`config.mk`:
```
export PLATFORM = asap7
export DESIGN_NAME = stim_pulse_monitor
export DESIGN_NICKNAME = d
export VERILOG_FILES = /design/src/rtl/stim_pkg.sv /design/src/rtl/stim_sat_counter.sv /design/src/rtl/stim_pulse_monitor.sv
export SDC_FILE = /design/constraint.sdc
export NUM_CORES = 1
export LEC_CHECK = 0
export ABC_CLOCK_PERIOD_IN_PS = 490
export BUFFER_PORTS_ARGS = -buffer_cell BUFx4_ASAP7_75t_R
export CORE_ASPECT_RATIO = 1.5
export CORE_MARGIN = 1.2
export CORE_UTILIZATION = 30
export CORNER = TC
export DETAILED_ROUTE_END_ITERATION = 7
export GPL_TIMING_DRIVEN = 0
export PLACE_DENSITY = 0.57
export SYNTH_ARGS = -nofsm -noshare
export SYNTH_HDL_FRONTEND = slang
export SYNTH_SLANG_ARGS = --single-unit
```
`constraint.sdc`:
```
# times in ps, capacitances in fF
create_clock -name CLK -period 490 [get_ports CLK]
set_clock_uncertainty 20 [all_clocks]
set_input_delay 49 -clock CLK [delete_from_list [all_inputs] [get_ports CLK]]
set_output_delay 49 -clock CLK [all_outputs]
set_load 2 [all_outputs]
```
`src/rtl/stim_pkg.sv`:
```
// Shared types and constants for the biphasic stimulus pulse monitor.
package stim_pkg;

  localparam int unsigned CH_W  = 3;
  localparam int unsigned MAG_W = 5;
  localparam int unsigned ERR_W = 4;

  typedef enum logic [1:0] {IDLE, PH1, IPD, PH2} state_e;

  localparam int unsigned ERR_SHORT   = 0;
  localparam int unsigned ERR_SWAP    = 1;
  localparam int unsigned ERR_TIMEOUT = 2;
  localparam int unsigned ERR_GLITCH  = 3;

endpackage

```
`src/rtl/stim_sat_counter.sv`:
```
// Saturating up-counter with synchronous load-to-one and increment enable.
module stim_sat_counter #(
  parameter int unsigned CNT_W = 16
) (
  input  logic             clk,
  input  logic             rst,
  input  logic             load,
  input  logic             inc,
  output logic [CNT_W-1:0] count
);

  logic [CNT_W-1:0] count_q;

  always_ff @(posedge clk or posedge rst) begin
    if (rst) begin
      count_q <= '0;
    end else if (load) begin
      count_q <= CNT_W'(1);
    end else if (inc && (count_q != '1)) begin
      count_q <= count_q + 1'b1;
    end
  end

  assign count = count_q;

endmodule

```
`src/rtl/stim_pulse_monitor.sv`:
```
// Decodes anodic/cathodic pulse pairs on the stimulus interface, measures phase
// and inter-pulse widths, flags protocol errors and emits one record per pair.
module stim_pulse_monitor
  import stim_pkg::*;
#(
  parameter int unsigned CNT_W   = 16,
  parameter int unsigned IPD_MAX = 1000,
  parameter int unsigned BAL_TOL = 2
) (
  input  logic             CLK,
  input  logic             RST,
  input  logic             EN_ST,
  input  logic [MAG_W-1:0] MAG_ST,
  input  logic [CH_W-1:0]  ChSel_HS,
  input  logic [CH_W-1:0]  ChSel_LS,
  input  logic             CLR_ERR,
  output logic             PULSE_VLD,
  output logic [CH_W-1:0]  CH_ANO,
  output logic [CH_W-1:0]  CH_CAT,
  output logic [MAG_W-1:0] MAG_OUT,
  output logic [CNT_W-1:0] W_ANO,
  output logic [CNT_W-1:0] W_CAT,
  output logic [CNT_W-1:0] IPD_W,
  output logic             BAL_OK,
  output logic [ERR_W-1:0] ERR,
  output logic [15:0]      PULSE_CNT
);

  logic             en_q, clr_q;
  logic [CH_W-1:0]  hs_q, ls_q, hs_prev_q, ls_prev_q;
  logic [MAG_W-1:0] mag_q, mag_prev_q;

  always_ff @(posedge CLK or posedge RST) begin
    if (RST) begin
      en_q       <= 1'b0;
      clr_q      <= 1'b0;
      hs_q       <= '0;
      ls_q       <= '0;
      mag_q      <= '0;
      hs_prev_q  <= '0;
      ls_prev_q  <= '0;
      mag_prev_q <= '0;
    end else begin
      en_q       <= EN_ST;
      clr_q      <= CLR_ERR;
      hs_q       <= ChSel_HS;
      ls_q       <= ChSel_LS;
      mag_q      <= MAG_ST;
      hs_prev_q  <= hs_q;
      ls_prev_q  <= ls_q;
      mag_prev_q <= mag_q;
    end
  end

  state_e           state_q;
  logic [CH_W-1:0]  a_q, b_q;
  logic [MAG_W-1:0] m_q;
  logic [CNT_W-1:0] w1_cnt, w2_cnt, g_cnt;

  logic w1_load, w1_inc, w2_load, w2_inc, g_load, g_inc;

  // FSM enters IDLE only with en_q low, so en_q high in IDLE is always a rise.
  assign w1_load = (state_q == IDLE) && en_q;
  assign w1_inc  = (state_q == PH1) && en_q;
  assign g_load  = (state_q == PH1) && !en_q;
  assign g_inc   = (state_q == IPD) && !en_q;
  assign w2_load = (state_q == IPD) && en_q;
  assign w2_inc  = (state_q == PH2) && en_q;

  stim_sat_counter #(.CNT_W(CNT_W)) u_w1_cnt (
    .clk   (CLK),
    .rst   (RST),
    .load  (w1_load),
    .inc   (w1_inc),
    .count (w1_cnt)
  );

  stim_sat_counter #(.CNT_W(CNT_W)) u_w2_cnt (
    .clk   (CLK),
    .rst   (RST),
    .load  (w2_load),
    .inc   (w2_inc),
    .count (w2_cnt)
  );

  stim_sat_counter #(.CNT_W(CNT_W)) u_g_cnt (
    .clk   (CLK),
    .rst   (RST),
    .load  (g_load),
    .inc   (g_inc),
    .count (g_cnt)
  );

  logic [31:0]      g_ext;
  logic             timeout, swap, short, glitch, bal;
  logic [CNT_W-1:0] w_diff;
  logic [ERR_W-1:0] err_set;

  assign g_ext   = 32'(g_cnt);
  // Abort on the low cycle that would bring the gap count up to IPD_MAX.
  assign timeout = g_inc && ((g_ext + 32'd1) >= IPD_MAX);
  assign swap    = w2_load && ((hs_q != b_q) || (ls_q != a_q) || (mag_q != m_q));
  assign short   = en_q && (hs_q == ls_q);
  assign glitch  = (w1_inc || w2_inc) &&
                   ((hs_q != hs_prev_q) || (ls_q != ls_prev_q) || (mag_q != mag_prev_q));
  assign w_diff  = (w1_cnt >= w2_cnt) ? (w1_cnt - w2_cnt) : (w2_cnt - w1_cnt);
  assign bal     = (32'(w_diff) <= BAL_TOL);

  always_comb begin
    err_set              = '0;
    err_set[ERR_SHORT]   = short;
    err_set[ERR_SWAP]    = swap;
    err_set[ERR_TIMEOUT] = timeout;
    err_set[ERR_GLITCH]  = glitch;
  end

  logic             vld_q, bal_q;
  logic [CH_W-1:0]  ch_ano_q, ch_cat_q;
  logic [MAG_W-1:0] mag_out_q;
  logic [CNT_W-1:0] w_ano_q, w_cat_q, ipd_q;
  logic [ERR_W-1:0] err_q;
  logic [15:0]      pcnt_q;

  always_ff @(posedge CLK or posedge RST) begin
    if (RST) begin
      state_q   <= IDLE;
      a_q       <= '0;
      b_q       <= '0;
      m_q       <= '0;
      vld_q     <= 1'b0;
      ch_ano_q  <= '0;
      ch_cat_q  <= '0;
      mag_out_q <= '0;
      w_ano_q   <= '0;
      w_cat_q   <= '0;
      ipd_q     <= '0;
      bal_q     <= 1'b0;
      err_q     <= '0;
      pcnt_q    <= '0;
    end else begin
      vld_q <= 1'b0;
      // Set wins over a simultaneous clear.
      err_q <= (err_q & ~{ERR_W{clr_q}}) | err_set;
      case (state_q)
        IDLE: begin
          if (en_q) begin
            a_q     <= hs_q;
            b_q     <= ls_q;
            m_q     <= mag_q;
            state_q <= PH1;
          end
        end
        PH1: begin
          if (!en_q) state_q <= IPD;
        end
        IPD: begin
          if (en_q)         state_q <= PH2;
          else if (timeout) state_q <= IDLE;
        end
        PH2: begin
          if (!en_q) begin
            vld_q     <= 1'b1;
            ch_ano_q  <= a_q;
            ch_cat_q  <= b_q;
            mag_out_q <= m_q;
            w_ano_q   <= w1_cnt;
            w_cat_q   <= w2_cnt;
            ipd_q     <= g_cnt;
            bal_q     <= bal;
            pcnt_q    <= pcnt_q + 16'd1;
            state_q   <= IDLE;
          end
        end
        default: state_q <= IDLE;
      endcase
    end
  end

  assign PULSE_VLD = vld_q;
  assign CH_ANO    = ch_ano_q;
  assign CH_CAT    = ch_cat_q;
  assign MAG_OUT   = mag_out_q;
  assign W_ANO     = w_ano_q;
  assign W_CAT     = w_cat_q;
  assign IPD_W     = ipd_q;
  assign BAL_OK    = bal_q;
  assign ERR       = err_q;
  assign PULSE_CNT = pcnt_q;

endmodule

```
`asap7_excerpts/config.mk`:
```
# Some lines of asap7/config.mk
# The design's config.mk overrides what is set with ?=.
export DONT_USE_CELLS          = *x1p*_ASAP7* *xp*_ASAP7*
export DONT_USE_CELLS          += SDF* ICG*
export IO_PLACER_H             ?= M4
export IO_PLACER_V             ?= M5
export PLACE_DENSITY ?= 0.60
export MIN_ROUTING_LAYER       ?= M2
export MIN_CLK_ROUTING_LAYER   ?= M4
export MAX_ROUTING_LAYER       ?= M7
```
`asap7_excerpts/tech.lef`:
```
# Some lines of asap7/lef/asap7_tech_1x_201209.lef
LAYER M2
  TYPE ROUTING ;
  DIRECTION HORIZONTAL ;
  WIDTH 0.018 ;
  PITCH 0.045 0.036 ;
END M2
LAYER M3
  TYPE ROUTING ;
  DIRECTION VERTICAL ;
  PITCH 0.036 ;
  WIDTH 0.018 ;
END M3
LAYER M4
  TYPE ROUTING ;
  DIRECTION HORIZONTAL ;
  PITCH 0.048 ;
  WIDTH 0.024 ;
END M4
LAYER M5
  TYPE ROUTING ;
  DIRECTION VERTICAL ;
  PITCH 0.048 ;
  WIDTH 0.024 ;
END M5
LAYER M6
  TYPE ROUTING ;
  DIRECTION HORIZONTAL ;
  PITCH 0.064 ;
  WIDTH 0.032 ;
END M6
LAYER M7
  TYPE ROUTING ;
  DIRECTION VERTICAL ;
  PITCH 0.064 ;
  WIDTH 0.032 ;
  TYPE ROUTING ;
  DIRECTION VERTICAL ;
END M7
# Some lines of asap7/lef/asap7sc7p5t_28_R_1x_220121a.lef
SITE asap7sc7p5t
  CLASS CORE ;
  SIZE 0.054 BY 0.270 ;
END asap7sc7p5t
```
`asap7_excerpts/setRC.tcl`:
```
# Some lines of asap7/setRC.tcl
# kohm/um and fF/um, for estimates until the routed wires are extracted.
set_layer_rc -layer M2 -resistance 4.62311E-02 -capacitance 1.84542E-01
set_layer_rc -layer M3 -resistance 3.63251E-02 -capacitance 1.53955E-01
set_layer_rc -layer M4 -resistance 2.03083E-02 -capacitance 1.89434E-01
set_layer_rc -layer M5 -resistance 1.93005E-02 -capacitance 1.71593E-01
set_layer_rc -layer M6 -resistance 1.18619E-02 -capacitance 1.76146E-01
set_layer_rc -layer M7 -resistance 1.25311E-02 -capacitance 1.47030E-01
set_wire_rc -signal -resistance 3.23151E-02 -capacitance 1.73323E-01
set_wire_rc -clock -resistance 5.13971E-02 -capacitance 1.44549E-01
```
`asap7_excerpts/cells.lib`:
```
/* Parts of the Liberty data used for synthesis and timing (excerpt, values as in the source).
   Cells: for some kinds of gate, the type with the most instances after synthesis of the first run.
   Some cells of the worst setup path after layout of the first run are included. Some of that
   path's arcs have their delay table, in full. The other tables are samples, cut to their first
   index points. Units and nominal conditions, the same in each file, are given once. Everything
   else is left out. */
/* asap7/lib/NLDM/asap7sc7p5t_INVBUF_RVT_TT_nldm_220122.lib.gz */
library (asap7sc7p5t_INVBUF_RVT_TT_nldm_211120) {
  delay_model : table_lookup;
  capacitive_load_unit (1,ff);
  leakage_power_unit : "1pW";
  time_unit : "1ps";
  voltage_unit : "1V";
  input_threshold_pct_fall : 50;
  input_threshold_pct_rise : 50;
  nom_temperature : 25;
  nom_voltage : 0.7;
  output_threshold_pct_fall : 50;
  output_threshold_pct_rise : 50;
  slew_lower_threshold_pct_fall : 10;
  slew_lower_threshold_pct_rise : 10;
  slew_upper_threshold_pct_fall : 90;
  slew_upper_threshold_pct_rise : 90;
  operating_conditions (PVT_0P7V_25C) {
    process : 1;
    temperature : 25;
    voltage : 0.7;
  }
  lu_table_template (delay_template_7x7_x1) {
    variable_1 : input_net_transition;
    variable_2 : total_output_net_capacitance;
  }
  cell (INVx1_ASAP7_75t_R) {
    area : 0.04374;
    leakage_power () {
      value : 51.1588;
    }
    pin (Y) {
      direction : output;
      function : "!A";
      max_capacitance : 46.08;
    }
    pin (A) {
      direction : input;
      capacitance : 0.619928;
    }
  }
  cell (INVx3_ASAP7_75t_R) {
    area : 0.0729;
    pin (Y) {
      direction : output;
      function : "!A";
      max_capacitance : 92.16;
      timing () {
        related_pin : "A";
        timing_sense : negative_unate;
        timing_type : combinational;
        cell_fall (delay_template_7x7_x1) {
          index_1 ("5, 10, 20, 40, 80, 160, 320");
          index_2 ("1.44, 2.88, 5.76, 11.52, 23.04, 46.08, 92.16");
          values ( \
            "5.02483, 6.60537, 9.76791, 16.0529, 28.5313, 53.49, 103.442", \
            "6.43062, 8.34563, 11.4836, 17.7814, 30.2874, 55.1746, 105.261", \
            "8.38607, 10.9878, 14.9703, 21.4408, 33.7908, 58.6813, 108.671", \
            "10.9016, 14.5221, 19.9901, 28.1584, 40.9919, 65.9456, 115.663", \
            "14.0775, 19.1248, 26.7309, 38.0251, 54.6368, 79.9239, 129.536", \
            "18.0532, 24.9279, 35.4328, 51.2369, 74.2073, 107.778, 158.647", \
            "22.4354, 31.8208, 46.311, 68.1924, 99.9926, 145.174, 213.178" \
          );
        }
      }
    }
    pin (A) {
      direction : input;
      capacitance : 1.76686;
    }
  }
}
/* asap7/lib/NLDM/asap7sc7p5t_OA_RVT_TT_nldm_211120.lib.gz */
library (asap7sc7p5t_OA_RVT_TT_nldm_211120) {
  cell (OA21x2_ASAP7_75t_R) {
    area : 0.10206;
    leakage_power () {
      value : 177.822;
    }
    pin (Y) {
      direction : output;
      function : "(A1 * B) + (A2 * B)";
      max_capacitance : 92.16;
    }
    pin (A1) {
      direction : input;
      capacitance : 0.554684;
    }
    pin (A2) {
      direction : input;
      capacitance : 0.584891;
    }
    pin (B) {
      direction : input;
      capacitance : 0.572654;
    }
  }
}
/* asap7/lib/NLDM/asap7sc7p5t_SEQ_RVT_TT_nldm_220123.lib */
library (asap7sc7p5t_SEQ_RVT_TT_nldm_220123) {
  lu_table_template (delay_template_7x7) {
    variable_1 : input_net_transition;
    variable_2 : total_output_net_capacitance;
  }
  power_lut_template (passive_power_template_7x1) {
    variable_1 : input_transition_time;
  }
  cell (DFFASRHQNx1_ASAP7_75t_R) {
    area : 0.37908;
    leakage_power () {
      value : 288.555;
    }
    pin (QN) {
      direction : output;
      function : "IQN";
      max_capacitance : 46.08;
      timing () {
        related_pin : "CLK";
        timing_sense : non_unate;
        timing_type : rising_edge;
        cell_rise (delay_template_7x7) {
          index_1 ("5, 10, 20, 40, 80, 160, 320");
          index_2 ("0.72, 1.44, 2.88, 5.76, 11.52, 23.04, 46.08");
          values ( \
            "51.286, 56.4726, 65.0016, 79.1087, 103.387, 149.391, 240.437", \
            "53.0107, 58.1956, 66.7304, 80.8384, 105.117, 151.12, 242.151", \
            "56.3661, 61.5683, 70.0939, 84.197, 108.496, 154.343, 245.679", \
            "61.9452, 67.1315, 75.668, 89.7751, 114.05, 160.054, 251.087", \
            "69.8395, 75.034, 83.5705, 97.6775, 121.97, 167.944, 259.157", \
            "80.5917, 85.7686, 94.3048, 108.414, 132.658, 178.637, 269.669", \
            "94.6007, 99.7828, 108.309, 122.414, 146.703, 192.672, 283.54" \
          );
        }
      }
    }
    pin (CLK) {
      direction : input;
      capacitance : 0.462899;
      internal_power () {
        when : "(!D * !RESETN * !SETN * !QN)";
        rise_power (passive_power_template_7x1) {
          index_1 ("5, 10, 20");
          values ( \
            "0.267014, 0.264108, 0.259228" \
          );
        }
      }
    }
    pin (D) {
      direction : input;
      capacitance : 0.561679;
    }
    pin (RESETN) {
      direction : input;
      capacitance : 0.73979;
    }
    pin (SETN) {
      direction : input;
      capacitance : 1.07945;
    }
    ff (IQN,IQNN) {
      clear : "!SETN";
      clocked_on : "CLK";
      next_state : "!D";
      preset : "!RESETN";
    }
  }
}
/* asap7/lib/NLDM/asap7sc7p5t_SIMPLE_RVT_TT_nldm_211120.lib.gz */
library (asap7sc7p5t_SIMPLE_RVT_TT_nldm_211120) {
  cell (NAND2x1_ASAP7_75t_R) {
    area : 0.08748;
    leakage_power () {
      value : 91.2355;
    }
    pin (Y) {
      direction : output;
      function : "(!A) + (!B)";
      max_capacitance : 46.08;
    }
    pin (A) {
      direction : input;
      capacitance : 0.990183;
    }
    pin (B) {
      direction : input;
      capacitance : 0.990331;
    }
  }
}
```
# ---- After elaboration in Yosys (flattened, before gate mapping)
# Index checks and enable logic that the tools add are counted.
dict set report totals {
  wordCells 97
  input_bits 15
  ff_bits 166
  output_inout_bits 81
}
dict set report op_classes {
  reduce_logical 26
  bitwise_logic 4
  order_cmp 3
  add_sub_neg 7
  mux 15
  n_eq_ne 17
}
# operator count
set op_table {}
lappend op_table {{$mux 16} 7}
lappend op_table {{$add 16x1->16 const B} 4}
lappend op_table {{$ne 16x16->1 const B} 3}
lappend op_table {{$sub 16x16->16} 2}
lappend op_table {{$add 16x1->17 const B} 1}
lappend op_table {{$ge 17x10->1 const B} 1}
lappend op_table {{$ge 16x16->1} 1}
lappend op_table {{$le 16x2->1 const B} 1}
lappend op_table {{$logic_and 1x1->1} 13}
lappend op_table {{$ne 3x3->1} 4}
lappend op_table {{$mux 2} 5}
lappend op_table {{$ne 5x5->1} 2}
lappend op_table {{$pmux 2 s4} 1}
lappend op_table {{$ne 2x2->1 const B} 3}
lappend op_table {{$reduce_bool 2->1} 3}
lappend op_table {{$logic_or 1x1->1} 5}
lappend op_table {{$and 4x4->4} 1}
lappend op_table {{$eq 2x2->1 const B} 2}
lappend op_table {{$not 4->4} 1}
lappend op_table {{$or 4x4->4} 1}
lappend op_table {{$reduce_and 2->1} 2}
lappend op_table {{$reduce_and 4->1} 1}
lappend op_table {{$eq 3x3->1} 1}
lappend op_table {{$ne 3x3->1 const B} 1}
lappend op_table {{5 further kinds} 6}

# ---- Depth between registers and ports, before layout
# Gate-level depths: netlist of the first run.
dict set report depth {
  depth_word 6
  mapped_depth 15
  depth_no_buf 14
}

# ---- Cells and area by module
# A second synthesis of the first run with hierarchy kept.
dict set report hier_totals {
  hier_cells 965
  area_unflattened_um2 137.110
}
# module n_inst area_each_um2 cells_per_inst seq_area_each_um2
set modules_own_cells {}
lappend modules_own_cells {stim_pulse_monitor 1 98.794 686 44.731}
lappend modules_own_cells {stim_sat_counter 3 12.772 93 6.065}

# ---- Worst setup path after synthesis of the first run
# No wires, ideal clock.
dict set report synth_path {
  path_kind {flip-flop to flip-flop}
  startpoint {reg u_w2_cnt.count_q[0] (netlist: u_w2_cnt.count[0])}
  endpoint {reg bal_q (netlist: BAL_OK)}
  path_slack_ps -21.5
  t_required_ps 448.3
  path_stages_with_launch 16
  arrival_ps 469.8
  path_buffers 1
  cell_sequence {DFFASRHQNx1 -> BUFx2 -> INVx1 -> AND2x2 -> INVx1 -> FAx1 -> INVx1 -> MAJx2 -> OA211x2 -> OA211x2 -> OR4x1 -> OA21x2 -> XNOR2x2 -> AND5x1 -> AND5x1 -> AO32x1}
}
dict set report synth_via {
  elab_chain_cells 3
  elab_cells_between_ends 5
  cone_classes {add/sub: 2; order compare: 2; mux: 1}
}
# element line
set synth_lines {}
lappend synth_lines {{start: declaration} stim_sat_counter.sv:12} ;# logic [CNT_W-1:0] count_q;
lappend synth_lines {{start signal: assignment} stim_sat_counter.sv:20} ;# count_q <= count_q + 1'b1;
lappend synth_lines {{$sub 16x16->16 or $ge 16x16->1 (tied branches)} stim_pulse_monitor.sv:106} ;# assign w_diff = (w1_cnt >= w2_cnt) ? (w1_cnt - w2_cnt) : (w2_cnt - w1_cnt);
lappend synth_lines {{$mux 16 (*)} stim_pulse_monitor.sv:106}
lappend synth_lines {{$le 16x2->1 (*)} stim_pulse_monitor.sv:107} ;# assign bal = (32'(w_diff) <= BAL_TOL);
lappend synth_lines {{end signal: assignment} stim_pulse_monitor.sv:169} ;# bal_q <= bal;
lappend synth_lines {{end: declaration} stim_pulse_monitor.sv:117} ;# logic vld_q, bal_q;
# Every way passes the cells marked *; elsewhere a longest branch is shown, timed or not.
# A chain may end at the register's enable or synchronous reset.

# ---- Worst setup path after layout of the first run
dict set report layout_path {
  startpoint {reg u_w1_cnt.count_q[0] (netlist: u_w1_cnt.count[0])}
  endpoint {reg bal_q (netlist: BAL_OK)}
}
dict set report layout_via {
  elab_chain_cells 3
  elab_cells_between_ends 5
  cone_classes {add/sub: 2; order compare: 2; mux: 1}
}
# element line
set layout_lines {}
lappend layout_lines {{start: declaration} stim_sat_counter.sv:12}
lappend layout_lines {{start signal: assignment} stim_sat_counter.sv:20}
lappend layout_lines {{$sub 16x16->16 or $ge 16x16->1 (tied branches)} stim_pulse_monitor.sv:106}
lappend layout_lines {{$mux 16 (*)} stim_pulse_monitor.sv:106}
lappend layout_lines {{$le 16x2->1 (*)} stim_pulse_monitor.sv:107}
# Marks and branches as above.

# ---- Cells and area after synthesis of the first run, for the excerpt's cell types
# lib_cell count area_um2
set synth_cells_by_type {}
lappend synth_cells_by_type {DFFASRHQNx1 166 62.927}
lappend synth_cells_by_type {INVx1 133 5.817}
lappend synth_cells_by_type {NAND2x1 98 8.573}
lappend synth_cells_by_type {OA21x2 84 8.573}
lappend synth_cells_by_type {INVx3 1 0.073}
lappend synth_cells_by_type {{types not in the excerpt (31)} 414 46.087}
lappend synth_cells_by_type {{all cells} 896 132.051}

# ---- Slew, load and delay along the final worst setup path of the first run
# Extracted parasitics: loads include the wires, and delays are computed at the effective capacitance, not at the whole load.
dict set report layout_path_start {
  path_kind {flip-flop to flip-flop}
  launch_clk_at_ps 81.1
}
# lib_cell arc edge_in_out input_wire_delay_ps input_slew_ps output_load_fF arc_delay_ps
set layout_arcs {}
lappend layout_arcs {DFFASRHQNx1 {CLK to QN} {rise to rise} 0.0 17.1 3.60 72.4}
lappend layout_arcs {AND2x4 {B to Y} {rise to rise} 0.8 46.6 2.66 29.0}
lappend layout_arcs {INVx3 {A to Y} {rise to fall} 0.4 12.3 1.91 7.5}
lappend layout_arcs {FAx1 {A to CON} {fall to rise} 0.1 7.8 0.75 20.5}
lappend layout_arcs {INVx1 {A to Y} {rise to fall} 0.0 37.9 1.68 18.4}
lappend layout_arcs {MAJx2 {A to Y} {fall to fall} 0.1 20.7 1.39 30.5}
lappend layout_arcs {OA211x2 {A1 to Y} {fall to fall} 0.2 12.6 1.81 34.4}
lappend layout_arcs {OA211x2 {A2 to Y} {fall to fall} 0.3 16.8 5.60 44.3}
lappend layout_arcs {BUFx3 {A to Y} {fall to fall} 1.0 30.6 1.04 24.7}
lappend layout_arcs {OA31x2 {A2 to Y} {fall to fall} 0.1 7.8 0.67 22.7}
lappend layout_arcs {AO21x1 {B to Y} {fall to fall} 0.1 10.6 1.08 23.7}
lappend layout_arcs {XOR2x2 {B to Y} {fall to rise} 0.1 12.4 0.57 32.8}
lappend layout_arcs {OA211x2 {B to Y} {rise to rise} 0.1 9.0 1.47 27.9}
lappend layout_arcs {AND5x1 {A to Y} {rise to rise} 0.4 14.4 0.70 36.5}
lappend layout_arcs {AO32x1 {A2 to Y} {rise to rise} 0.1 16.3 0.63 24.8}
dict set report layout_capture {
  arrival_ps 534.9
  t_required_ps 526.6
  path_slack_ps -8.3
}

==> results of run 1 <==
synthesized netlist by cell type:
master,count,area (µm²)
OR5x1,7,0.816
NOR2x1,10,0.875
OR3x1,37,3.24
BUFx2,45,3.28
OA211x2,16,1.87
DFFASRHQNx1,166,62.9
INVx1,133,5.82
AO221x1,3,0.437
AOI221x1,2,0.408
FAx1,2,0.408
AND5x1,2,0.233
OAI21x1,27,3.15
AOI22x1,3,0.437
XNOR2x2,45,7.22
AO32x1,7,0.816
XOR2x2,30,4.81
XNOR2x1,1,0.175
AND2x2,40,3.50
AO211x2,1,0.233
TIEHIx1,1,0.0437
AO31x2,1,0.233
OR4x1,17,1.74
MAJx2,13,1.71
AND3x1,39,3.41
INVx3,1,0.0729
AND4x1,5,0.510
AOI211x1,7,1.22
NAND2x1,98,8.57
AOI21x1,3,0.350
OA31x2,1,0.219
BUFx3,2,0.175
AO22x1,6,0.787
OR2x2,20,1.75
NOR3x2,1,0.292
AO21x1,20,1.75
OA21x2,84,8.57
final cells by class:
type | instances | area share
Inverter | 134 | 0.0355
Tie cell | 166 | 0.0429
Buffer | 46 | 0.0204
Sequential cell | 166 | 0.372
Clock buffer | 18 | 0.0326
Clock inverter | 14 | 0.0152
Tap cell | 188 | 0.0324
Timing Repair Buffer | 168 | 0.0958
Multi-Input combinational cell | 548 | 0.353
state kept, by name, summed over array words and instances (netlist names), 4 cells and up:
name            cells
IPD_W              16
u_g_cnt.count      16
MAG_OUT             5
W_CAT              16
mag_q               5
m_q                 5
W_ANO              16
ERR                 4
u_w2_cnt.count     16
PULSE_CNT          16
u_w1_cnt.count     16
mag_prev_q          5
routing by layer:
layer / global-route usage / wire length, µm
M7: 0 / 0
M6: 0 / 2
M5: 0.0154 / 55
M4: 0.0165 / 157
M3: 0.140 / 1530
M2: 0.138 / 1090
placed cells by master (no fill, tap or decap), types with 30 or more instances in the layout:
cell type / synthesis / routed
DFFASRHQNx1: 166 / 166
XOR2x2: 30 / 30
OA21x2: 84 / 84
BUFx4: 0 / 95
XNOR2x2: 45 / 45
BUFx2: 45 / 90
TIEHIx1: 1 / 166
OR3x1: 37 / 35
AND2x2: 40 / 39
AND3x1: 39 / 39
NAND2x1: 98 / 98
INVx1: 133 / 129
final timing paths:
| path | startpoint | endpoint | cells after the start |
|---|---|---|---|
| hold / removal | ChSel_HS[1] | hs_q[1] | 4 |
| setup / recovery | u_w1_cnt.count[0] | BAL_OK | 14 |
| setup reg to reg | u_w1_cnt.count[0] | BAL_OK | 14 |
| max in group asynchronous | RST | IPD_W[9] | 7 |
| min in group asynchronous | RST | CH_ANO[0] | 5 |
| hold reg to reg | en_q | state_q[0] | 1 |
per-stage QoR:
stage	hold WS, ps	cells	area, µm²	util
finish	2.31	1448	169	0.391
global route	0.0738	1448	169	0.391
CTS	1.39	1434	168	0.388
detailed placement	41.6	1346	156	0.359
global placement	41.6	1344	155	0.357
floorplan	18.6	1061	139	-
cell families after synthesis:
logic type,after synthesis
compound gates,181
flops,166
simple gates,276
buf+inv,181
xor+xnor,76
other cells,1
fa+ha+maj,15
power groups by stage:
| stage | combinational, mW | clock [mW] | sequential (mW) |
|---|---|---|---|
| floorplan | 0.559 | 0 | 0.482 |
| global placement | 0.724 | 0 | 0.490 |
| detailed placement | 0.730 | 0 | 0.489 |
| CTS | 0.773 | 0.476 | 0.479 |
| global route | 0.809 | 0.490 | 0.484 |
| finish | 0.771 | 0.470 | 0.479 |
worst reg2reg max path, stage delays in order, from the launching register on:
cell and delay [ps]:
DFFASRHQNx1 72, AND2x4 30, INVx3 8, FAx1 21, INVx1 18, MAJx2 31, OA211x2 35, OA211x2 45
BUFx3 26, OA31x2 23, AO21x1 24, XOR2x2 33, OA211x2 28, AND5x1 37, AO32x1 25
repair_timing:
action                                 in CTS  in global routing
gates resized for setup                     3                  2
endpoints found under the hold margin      48                 11
setup endpoints to repair                   4                  4
pin swaps                                  15                 10
hold buffers                               41                  6
setup buffers                              15                  9
==> reports/qor.csv, run 1 <==
stage;metric;value;unit
outcome;outcome;finished with violations;
outcome;violations;negative setup slack;
pwr;switching_share;0.340;
route;ant_nets;0;
worst_setup_path;path_common_cell;OA211x2;
route;drt_iter0_drc;187;
pwr;vdd_ir_drop_max;0.00285;V
worst_setup_path;critical_path_required;527;ps
finish;fillers;2105;
floorplan;die_w;19.5;µm
worst_setup_path;crit_chain;AND2x4 -> INVx3 -> FAx1 -> INVx1 -> MAJx2 -> OA211x2 -> OA211x2 -> BUFx3 -> OA31x2 -> AO21x1 -> XOR2x2 -> OA211x2 -> AND5x1 -> AO32x1;
worst_setup_path;max_stage_delay;72;ps
synth;synthXorXnorAreaFrac;0.0924;
worst_setup_path;crit_buf_inv;3;
route;dr.pass1.iters;4;
worst_setup_path;crit_fanout;5;
pwr;p_int;1.14;mW
finish;layout.area.seq;62.9;µm²
pwr;power;1.72;mW
pwr;p_sw;0.584;mW
timing;min_period;498;ps
synth;ys_ff_latch;166;
floorplan;core_area;433;µm²
grt;grt_first_pass_wirelength;4.50;mm
worst_setup_path;cp.arrival;535;ps
synth;synth.avg_cell_area;0.147;µm²
clock_network;clk_latency;87;ps
route;route.detailed.drc;0;
route;post_drt_wl_per_cell;1.96;µm
floorplan;initial_utilization;0.305;
worst_setup_path;worstSetupEndpointType;flop;
floorplan;io_pins;96;
clock_network;clkTransAtPathRegs;17;ps
placed_design;port_buffers;95;
grt;grt_overflow;0;
floorplan;row_count;94;
floorplan;fp.dieArea;549;µm²
placed_design;gp_congestion;0.560;
pwr;seqPwrFrac;0.278;
route;routed_wl;2.84;mm
timing;relSlewSlack;0.567;
flow_run;cap_violations;0;
timing;maxSlewViolCount;0;
pwr;pwr-share-clk;0.273;
pwr;power_leakage;134;nW
timing;fin_ws;-8.25;ps
synth;yosysSeqAreaShare;0.477;
synth;syn_area;132;µm²
synth;synth_fa_ha_area_frac;0.0160;
clock_network;htree_num_levels;4;
synth;yosysWarnings;1;
timing;tightest_slew;138;ps
timing;fin_tns_setup;-8.25;ps
clock_network;cts_tree;built;
pwr;powerDensity;10200;mW/mm²
synth;synth_comb_area_leader;simple AND/OR/NAND/NOR gates;
finish;fin_nets;1264;
grt;first_global_vias;8486;
placed_design;place_hpwl;2.14;mm
worst_setup_path;critPathLaunchType;flop;
timing;hold_viol;0;
finish;drive_gt1_frac;0.401;
route;viasPerCell;6.24;
clock_network;clockBufferDepth;2;
synth;synth-compound-area-share;0.155;
clock_network;cts_inserted_buffers;17;
placed_design;post-place-ws;-42.9;ps
worst_setup_path;cp_slowest_cell;DFFASRHQNx1;
finish;antenna_cells;0;
finish;multi_input_area;59.8;µm²
worst_setup_path;crit_type;flop to flop;
route;num_vias;9029;
timing;fmax;2010;MHz
grt;grt_max_degree;71;
synth;synth-simple-area-share;0.189;
finish;area_growth;28.2;%
clock_network;cts.sinks;166;
timing;rsz0062_at_grt;yes;
synth;syn_inst;896;
clock_network;cts_root_buf;BUFx8;
grt;grt_use_total;0.0641;
worst_hold_path;min_path_type;primary input to flop;
worst_setup_path;reg2reg_slack;-8;ps
synth;ys_types;36;
floorplan;chipHeight;28.1;µm
timing;post-route-period-util;1.02;
pwr;power.share.combinational;0.448;
worst_setup_path;crit_family;compound AO/OA/AOI/OAI gates;
timing;finalSetupViolCount;1;
Note: power is estimated with default switching activity, not from simulation.
==> run 2, diff against run 1 <==
Settings changed: ABC_CLOCK_PERIOD_IN_PS 490 to 470, PLACE_DENSITY 0.57 to 0.53.
Clock period 490 ps to 470 ps, I/O delays scaled along.
==> reports/qor.csv, run 2 (synthesized netlist as in run 1, its figures left out) <==
stage;metric;value;unit
finish;final_cell_mix;DFFASRHQNx1, TIEHIx1, INVx1, BUFx2, NAND2x1;
clock_network;htree_num_levels;4;
worst_hold_path;min_from;CLR_ERR;
worst_setup_path;r2r-end;BAL_OK;
worst_setup_path;cp-startpoint;u_w2_cnt.count[0];
clock_network;cts_inserted_buffers;17;
finish;layout.area.seq;62.9;µm²
clock_network;clkTransAtPathRegs;15;ps
timing;relSlewSlack;0.561;
pwr;vdd_ir_drop_max;0.00356;V
flow_run;cap_violations;0;
route;routed_wl;2.93;mm
floorplan;die_w;19.5;µm
worst_setup_path;crit_type;flop to flop;
finish;final_util;0.391;
placed_design;port_buffers;95;
pwr;powerDensity;10500;mW/mm²
worst_setup_path;reg2reg_slack;-21;ps
worst_hold_path;whs_path_depth;4;
clock_network;cts.sinks;166;
outcome;violations;negative setup slack;
worst_setup_path;cp_slowest_cell;DFFASRHQNx1;
finish;multi_input_area;59.8;µm²
grt;grt_max_degree;64;
grt;first_global_vias;8584;
finish;fin_nets;1279;
worst_setup_path;max_stage_delay;55;ps
floorplan;fp.dieArea;549;µm²
worst_setup_path;critical_path_required;512;ps
timing;hold_viol;0;
placed_design;gp_congestion;0.549;
route;num_vias;9053;
floorplan;initial_utilization;0.305;
worst_setup_path;ff2ff_path_depth;15;
clock_network;cts_tree;built;
worst_setup_path;crit_fanout;8;
timing;finalSetupViolCount;1;
worst_setup_path;crit_buf_inv;4;
floorplan;core_area;433;µm²
timing;min_period;491;ps
worst_setup_path;crit_chain;BUFx3 -> INVx2 -> AND2x4 -> INVx3 -> FAx1 -> INVx1 -> MAJx2 -> OA211x2 -> OA211x2 -> OR3x2 -> OR2x2 -> AOI21x1 -> OA211x2 -> AND5x1 -> AO32x1;
route;m2Wirelength;1.09;mm
worst_setup_path;path_common_cell;OA211x2;
clock_network;clk_latency;84;ps
grt;grt_overflow;0;
clock_network;cts_root_buf;BUFx8;
finish;antenna_cells;0;
route;post_drt_wl_per_cell;2.00;µm
pwr;power_leakage;135;nW
worst_setup_path;crit_family;simple AND/OR/NAND/NOR gates;
outcome;outcome;finished with violations;
timing;rsz0062_at_grt;yes;
timing;tightest_slew;140;ps
route;ant_nets;0;
route;viasPerCell;6.19;
floorplan;io_pins;96;
route;wl_m4;144;µm
route;wl_m3;1.63;mm
placed_design;place_hpwl;2.19;mm
clock_network;clockBufferDepth;2;
timing;post-route-period-util;1.05;
finish;area_growth;28.3;%
worst_setup_path;cp.arrival;534;ps
floorplan;chipHeight;28.1;µm
floorplan;row_count;94;
finish;drive_gt1_frac;0.408;
timing;fmax;2030;MHz
finish;fillers;2163;
worst_setup_path;rr_startpoint;u_w2_cnt.count[0];
timing;maxSlewViolCount;0;
route;drt_iter0_drc;184;
worst_setup_path;worstSetupEndpointType;flop;
worst_setup_path;critPathLaunchType;flop;
route;dr.pass1.iters;4;
worst_hold_path;holdPathEnd;clr_q;
grt;grt_use_total;0.0658;
route;route.detailed.drc;0;
worst_hold_path;min_path_type;primary input to flop;
timing;fin_ws;-21.5;ps
pwr;power;1.77;mW
grt;grt_first_pass_wirelength;4.59;mm
==> run 2: how the worst max path moves through the flow <==
| stage | to | slack, ps | cells past startpoint |
|---|---|---|---|
| floorplan | BAL_OK | -20 | 15 |
| global placement | BAL_OK | -53 | 13 |
| detailed placement | BAL_OK | -54 | 13 |
| CTS | BAL_OK | -25 | 15 |
| global route | BAL_OK | -38 | 15 |
| finish | BAL_OK | -21 | 15 |
==> run 2: area by class of cell <==
class / instances / area share
sequential: 166 / 0.371
tap: 188 / 0.0324
timing repair buffer: 182 / 0.102
clock inverter: 12 / 0.00809
buffer: 47 / 0.0207
clock buffer: 20 / 0.0340
multi-input combinational: 548 / 0.353
tie: 166 / 0.0429
inverter: 134 / 0.0355
==> run 2: what timing repair did <==
item                                    4_1_cts  5_1_grt
setup buffers                                19       13
hold buffers                                 54        0
hold endpoints to repair                     55        0
endpoints found under the setup margin       13       11
pin swaps                                    11       16
resized for setup                             3        0
==> run 2: worst min-delay path, stage by stage <==
cell and delay [ps]:
BUFx2 15, BUFx2 17, BUFx4 24, BUFx2 18
==> run 2: per-stage QoR <==
stage | hold slack, ps | std cells | setup slack, ps | TNS, ps | instance area, µm²
after floorplan | 16.6 | 1061 | -19.6 | -19.6 | 139
after global placement | 39.6 | 1344 | -52.7 | -194 | 155
after detailed placement | 39.6 | 1346 | -53.8 | -213 | 156
after CTS | 8.05 | 1451 | -25.2 | -25.2 | 168
after global routing | 4.49 | 1463 | -38.3 | -39.6 | 169
final | 6.53 | 1463 | -21.5 | -21.5 | 169
==> run 2: metal layers <==
metal | vias to the layer above | GRT usage | share of wire
M1 | 3477 | - | -
M2 | 5220 | 0.134 | 0.37
M3 | 288 | 0.151 | 0.56
M4 | 68 | 0.0174 | 0.049
M5 | 0 | 0.0152 | 0.020
M6 | 0 | 0 | 0
M7 | - | 0 | 0
==> run 2: where the power goes <==
| group | total (mW) | leakage (nW) | switching [mW] | internal [mW] |
|---|---|---|---|---|
| Clock | 0.469 | 10.4 | 0.196 | 0.273 |
| Sequential | 0.498 | 27.8 | 0.0446 | 0.453 |
| Combinational | 0.806 | 97.1 | 0.348 | 0.458 |
==> run 3, diff against run 2 <==
==> constraint.sdc (replaced) <==
# times in ps, capacitances in fF
create_clock -name CLK -period 470 [get_ports CLK]
set_clock_uncertainty 20 [all_clocks]
set_input_delay 70.5 -clock CLK [delete_from_list [all_inputs] [get_ports CLK]]
set_output_delay 70.5 -clock CLK [all_outputs]
set_load 2 [all_outputs]
==> reports/qor.csv, run 3 (synthesized netlist as in run 1, its figures left out) <==
stage;metric;value;unit
outcome;outcome;finished with violations;
outcome;violations;negative setup slack;
clock_network;cts_inserted_buffers;17;
timing;post-route-period-util;1.05;
timing;fin_ws;-21.7;ps
floorplan;chipHeight;28.1;µm
worst_setup_path;cp-startpoint;u_w2_cnt.count[0];
floorplan;die_w;19.5;µm
timing;maxSlewViolCount;0;
route;routed_wl;2.90;mm
worst_hold_path;min_path_type;primary input to flop;
worst_setup_path;cp.arrival;534;ps
worst_setup_path;rr_startpoint;u_w2_cnt.count[0];
placed_design;port_buffers;95;
finish;fin_nets;1253;
worst_setup_path;crit_fanout;8;
route;post_drt_wl_per_cell;2.02;µm
clock_network;clk_latency;86;ps
route;viasPerCell;6.22;
finish;drive_gt1_frac;0.396;
floorplan;initial_utilization;0.305;
floorplan;fp.dieArea;549;µm²
worst_hold_path;min_from;MAG_ST[2];
worst_setup_path;r2r-end;BAL_OK;
worst_setup_path;crit_type;flop to flop;
route;wl_m3;1.62;mm
pwr;power_leakage;134;nW
flow_run;cap_violations;0;
worst_setup_path;critical_path_required;512;ps
grt;grt_max_degree;64;
pwr;powerDensity;10600;mW/mm²
timing;rsz0062_at_grt;yes;
timing;tightest_slew;141;ps
route;wl_m4;147;µm
route;ant_nets;0;
finish;antenna_cells;0;
finish;final_cell_mix;DFFASRHQNx1, TIEHIx1, INVx1, NAND2x1, BUFx4;
worst_setup_path;critPathLaunchType;flop;
placed_design;gp_congestion;0.549;
floorplan;core_area;433;µm²
grt;grt_overflow;0;
grt;grt_first_pass_wirelength;4.54;mm
floorplan;io_pins;96;
grt;first_global_vias;8505;
route;drt_iter0_drc;206;
placed_design;post-place-ws;-53.8;ps
clock_network;htree_num_levels;4;
worst_setup_path;reg2reg_slack;-22;ps
placed_design;place_hpwl;2.19;mm
pwr;power;1.77;mW
clock_network;cts_tree;built;
route;route.detailed.drc;0;
timing;hold_viol;0;
timing;min_period;492;ps
route;num_vias;8931;
route;dr.pass1.iters;4;
clock_network;clkTransAtPathRegs;14;ps
route;m2Wirelength;1.07;mm
timing;relSlewSlack;0.560;
finish;area_growth;26.9;%
timing;fmax;2030;MHz
floorplan;row_count;94;
timing;finalSetupViolCount;1;
clock_network;cts.sinks;166;
worst_setup_path;worstSetupEndpointType;flop;
timing;fin_hold_ws;11.2;ps
worst_setup_path;ff2ff_path_depth;15;
pwr;vdd_ir_drop_max;0.00355;V
clock_network;cts_root_buf;BUFx8;
worst_setup_path;critPathCapture;BAL_OK;
grt;grt_use_total;0.0653;
clock_network;clockBufferDepth;2;
## run 3: through the flow
| stage | area, µm² | setup TNS (ps) | util | std cells |
|---|---|---|---|---|
| 2_1_floorplan | 139 | -19.6 | - | 1061 |
| 3_3_place_gp | 155 | -194 | 0.357 | 1344 |
| 3_5_place_dp | 156 | -213 | 0.359 | 1346 |
| 4_1_cts | 166 | -25.2 | 0.384 | 1425 |
| 5_1_grt | 168 | -39.6 | 0.387 | 1437 |
| 6_report | 168 | -21.7 | 0.387 | 1437 |
## run 3: final cells by class
cell class                 count  area (µm²)
timing repair buffer         156        15.4
buffer                        47        3.51
clock inverter                12        1.37
multi-input combinational    548        59.8
fill                        2157         266
inverter                     134        6.01
sequential                   166        62.9
tap                          188        5.48
clock buffer                  20        5.76
tie                          166        7.26
## run 3: what timing repair did
item,4_1_cts,5_1_grt
hold buffers,28,0
endpoints found under the hold margin,43,0
cloned,0,0
pin swaps,11,16
gates resized for setup,3,0
endpoints found under the setup margin,13,11
setup buffers,19,13
## run 3: how the worst min path moves through the flow
| stage | to | slack, ps | cells after the start |
|---|---|---|---|
| finish | mag_q[2] | 11 | 3 |
| global route | hs_q[1] | 7 | 3 |
| CTS | ls_q[1] | 2 | 3 |
| detailed placement | mag_prev_q[4] | 46 | 1 |
| global placement | mag_prev_q[3] | 44 | 1 |
| floorplan | clr_q | 40 | 0 |
## run 3: power breakdown
part	internal [mW]	switching (mW)	total [mW]
sequential	0.453	0.0446	0.498
clock	0.273	0.195	0.468
combinational	0.456	0.347	0.802
## run 3: worst max-delay path, stage by stage (launching register included)
cell and delay, ps:
DFFASRHQNx1 55, BUFx3 24, INVx2 9, AND2x4 20, INVx3 7, FAx1 19, INVx1 16, MAJx2 30
OA211x2 34, OA211x2 45, OR3x2 54, OR2x2 32, AOI21x1 11, OA211x2 28, AND5x1 41, AO32x1 25
## run 3: routing by layer
| metal | track usage | up-vias | part of all wire |
|---|---|---|---|
| M1 | - | 3425 | - |
| M2 | 0.132 | 5154 | 0.37 |
| M3 | 0.150 | 285 | 0.56 |
| M4 | 0.0176 | 67 | 0.051 |
| M5 | 0.0152 | 0 | 0.020 |
| M6 | 0 | 0 | 0 |
| M7 | 0 | - | 0 |
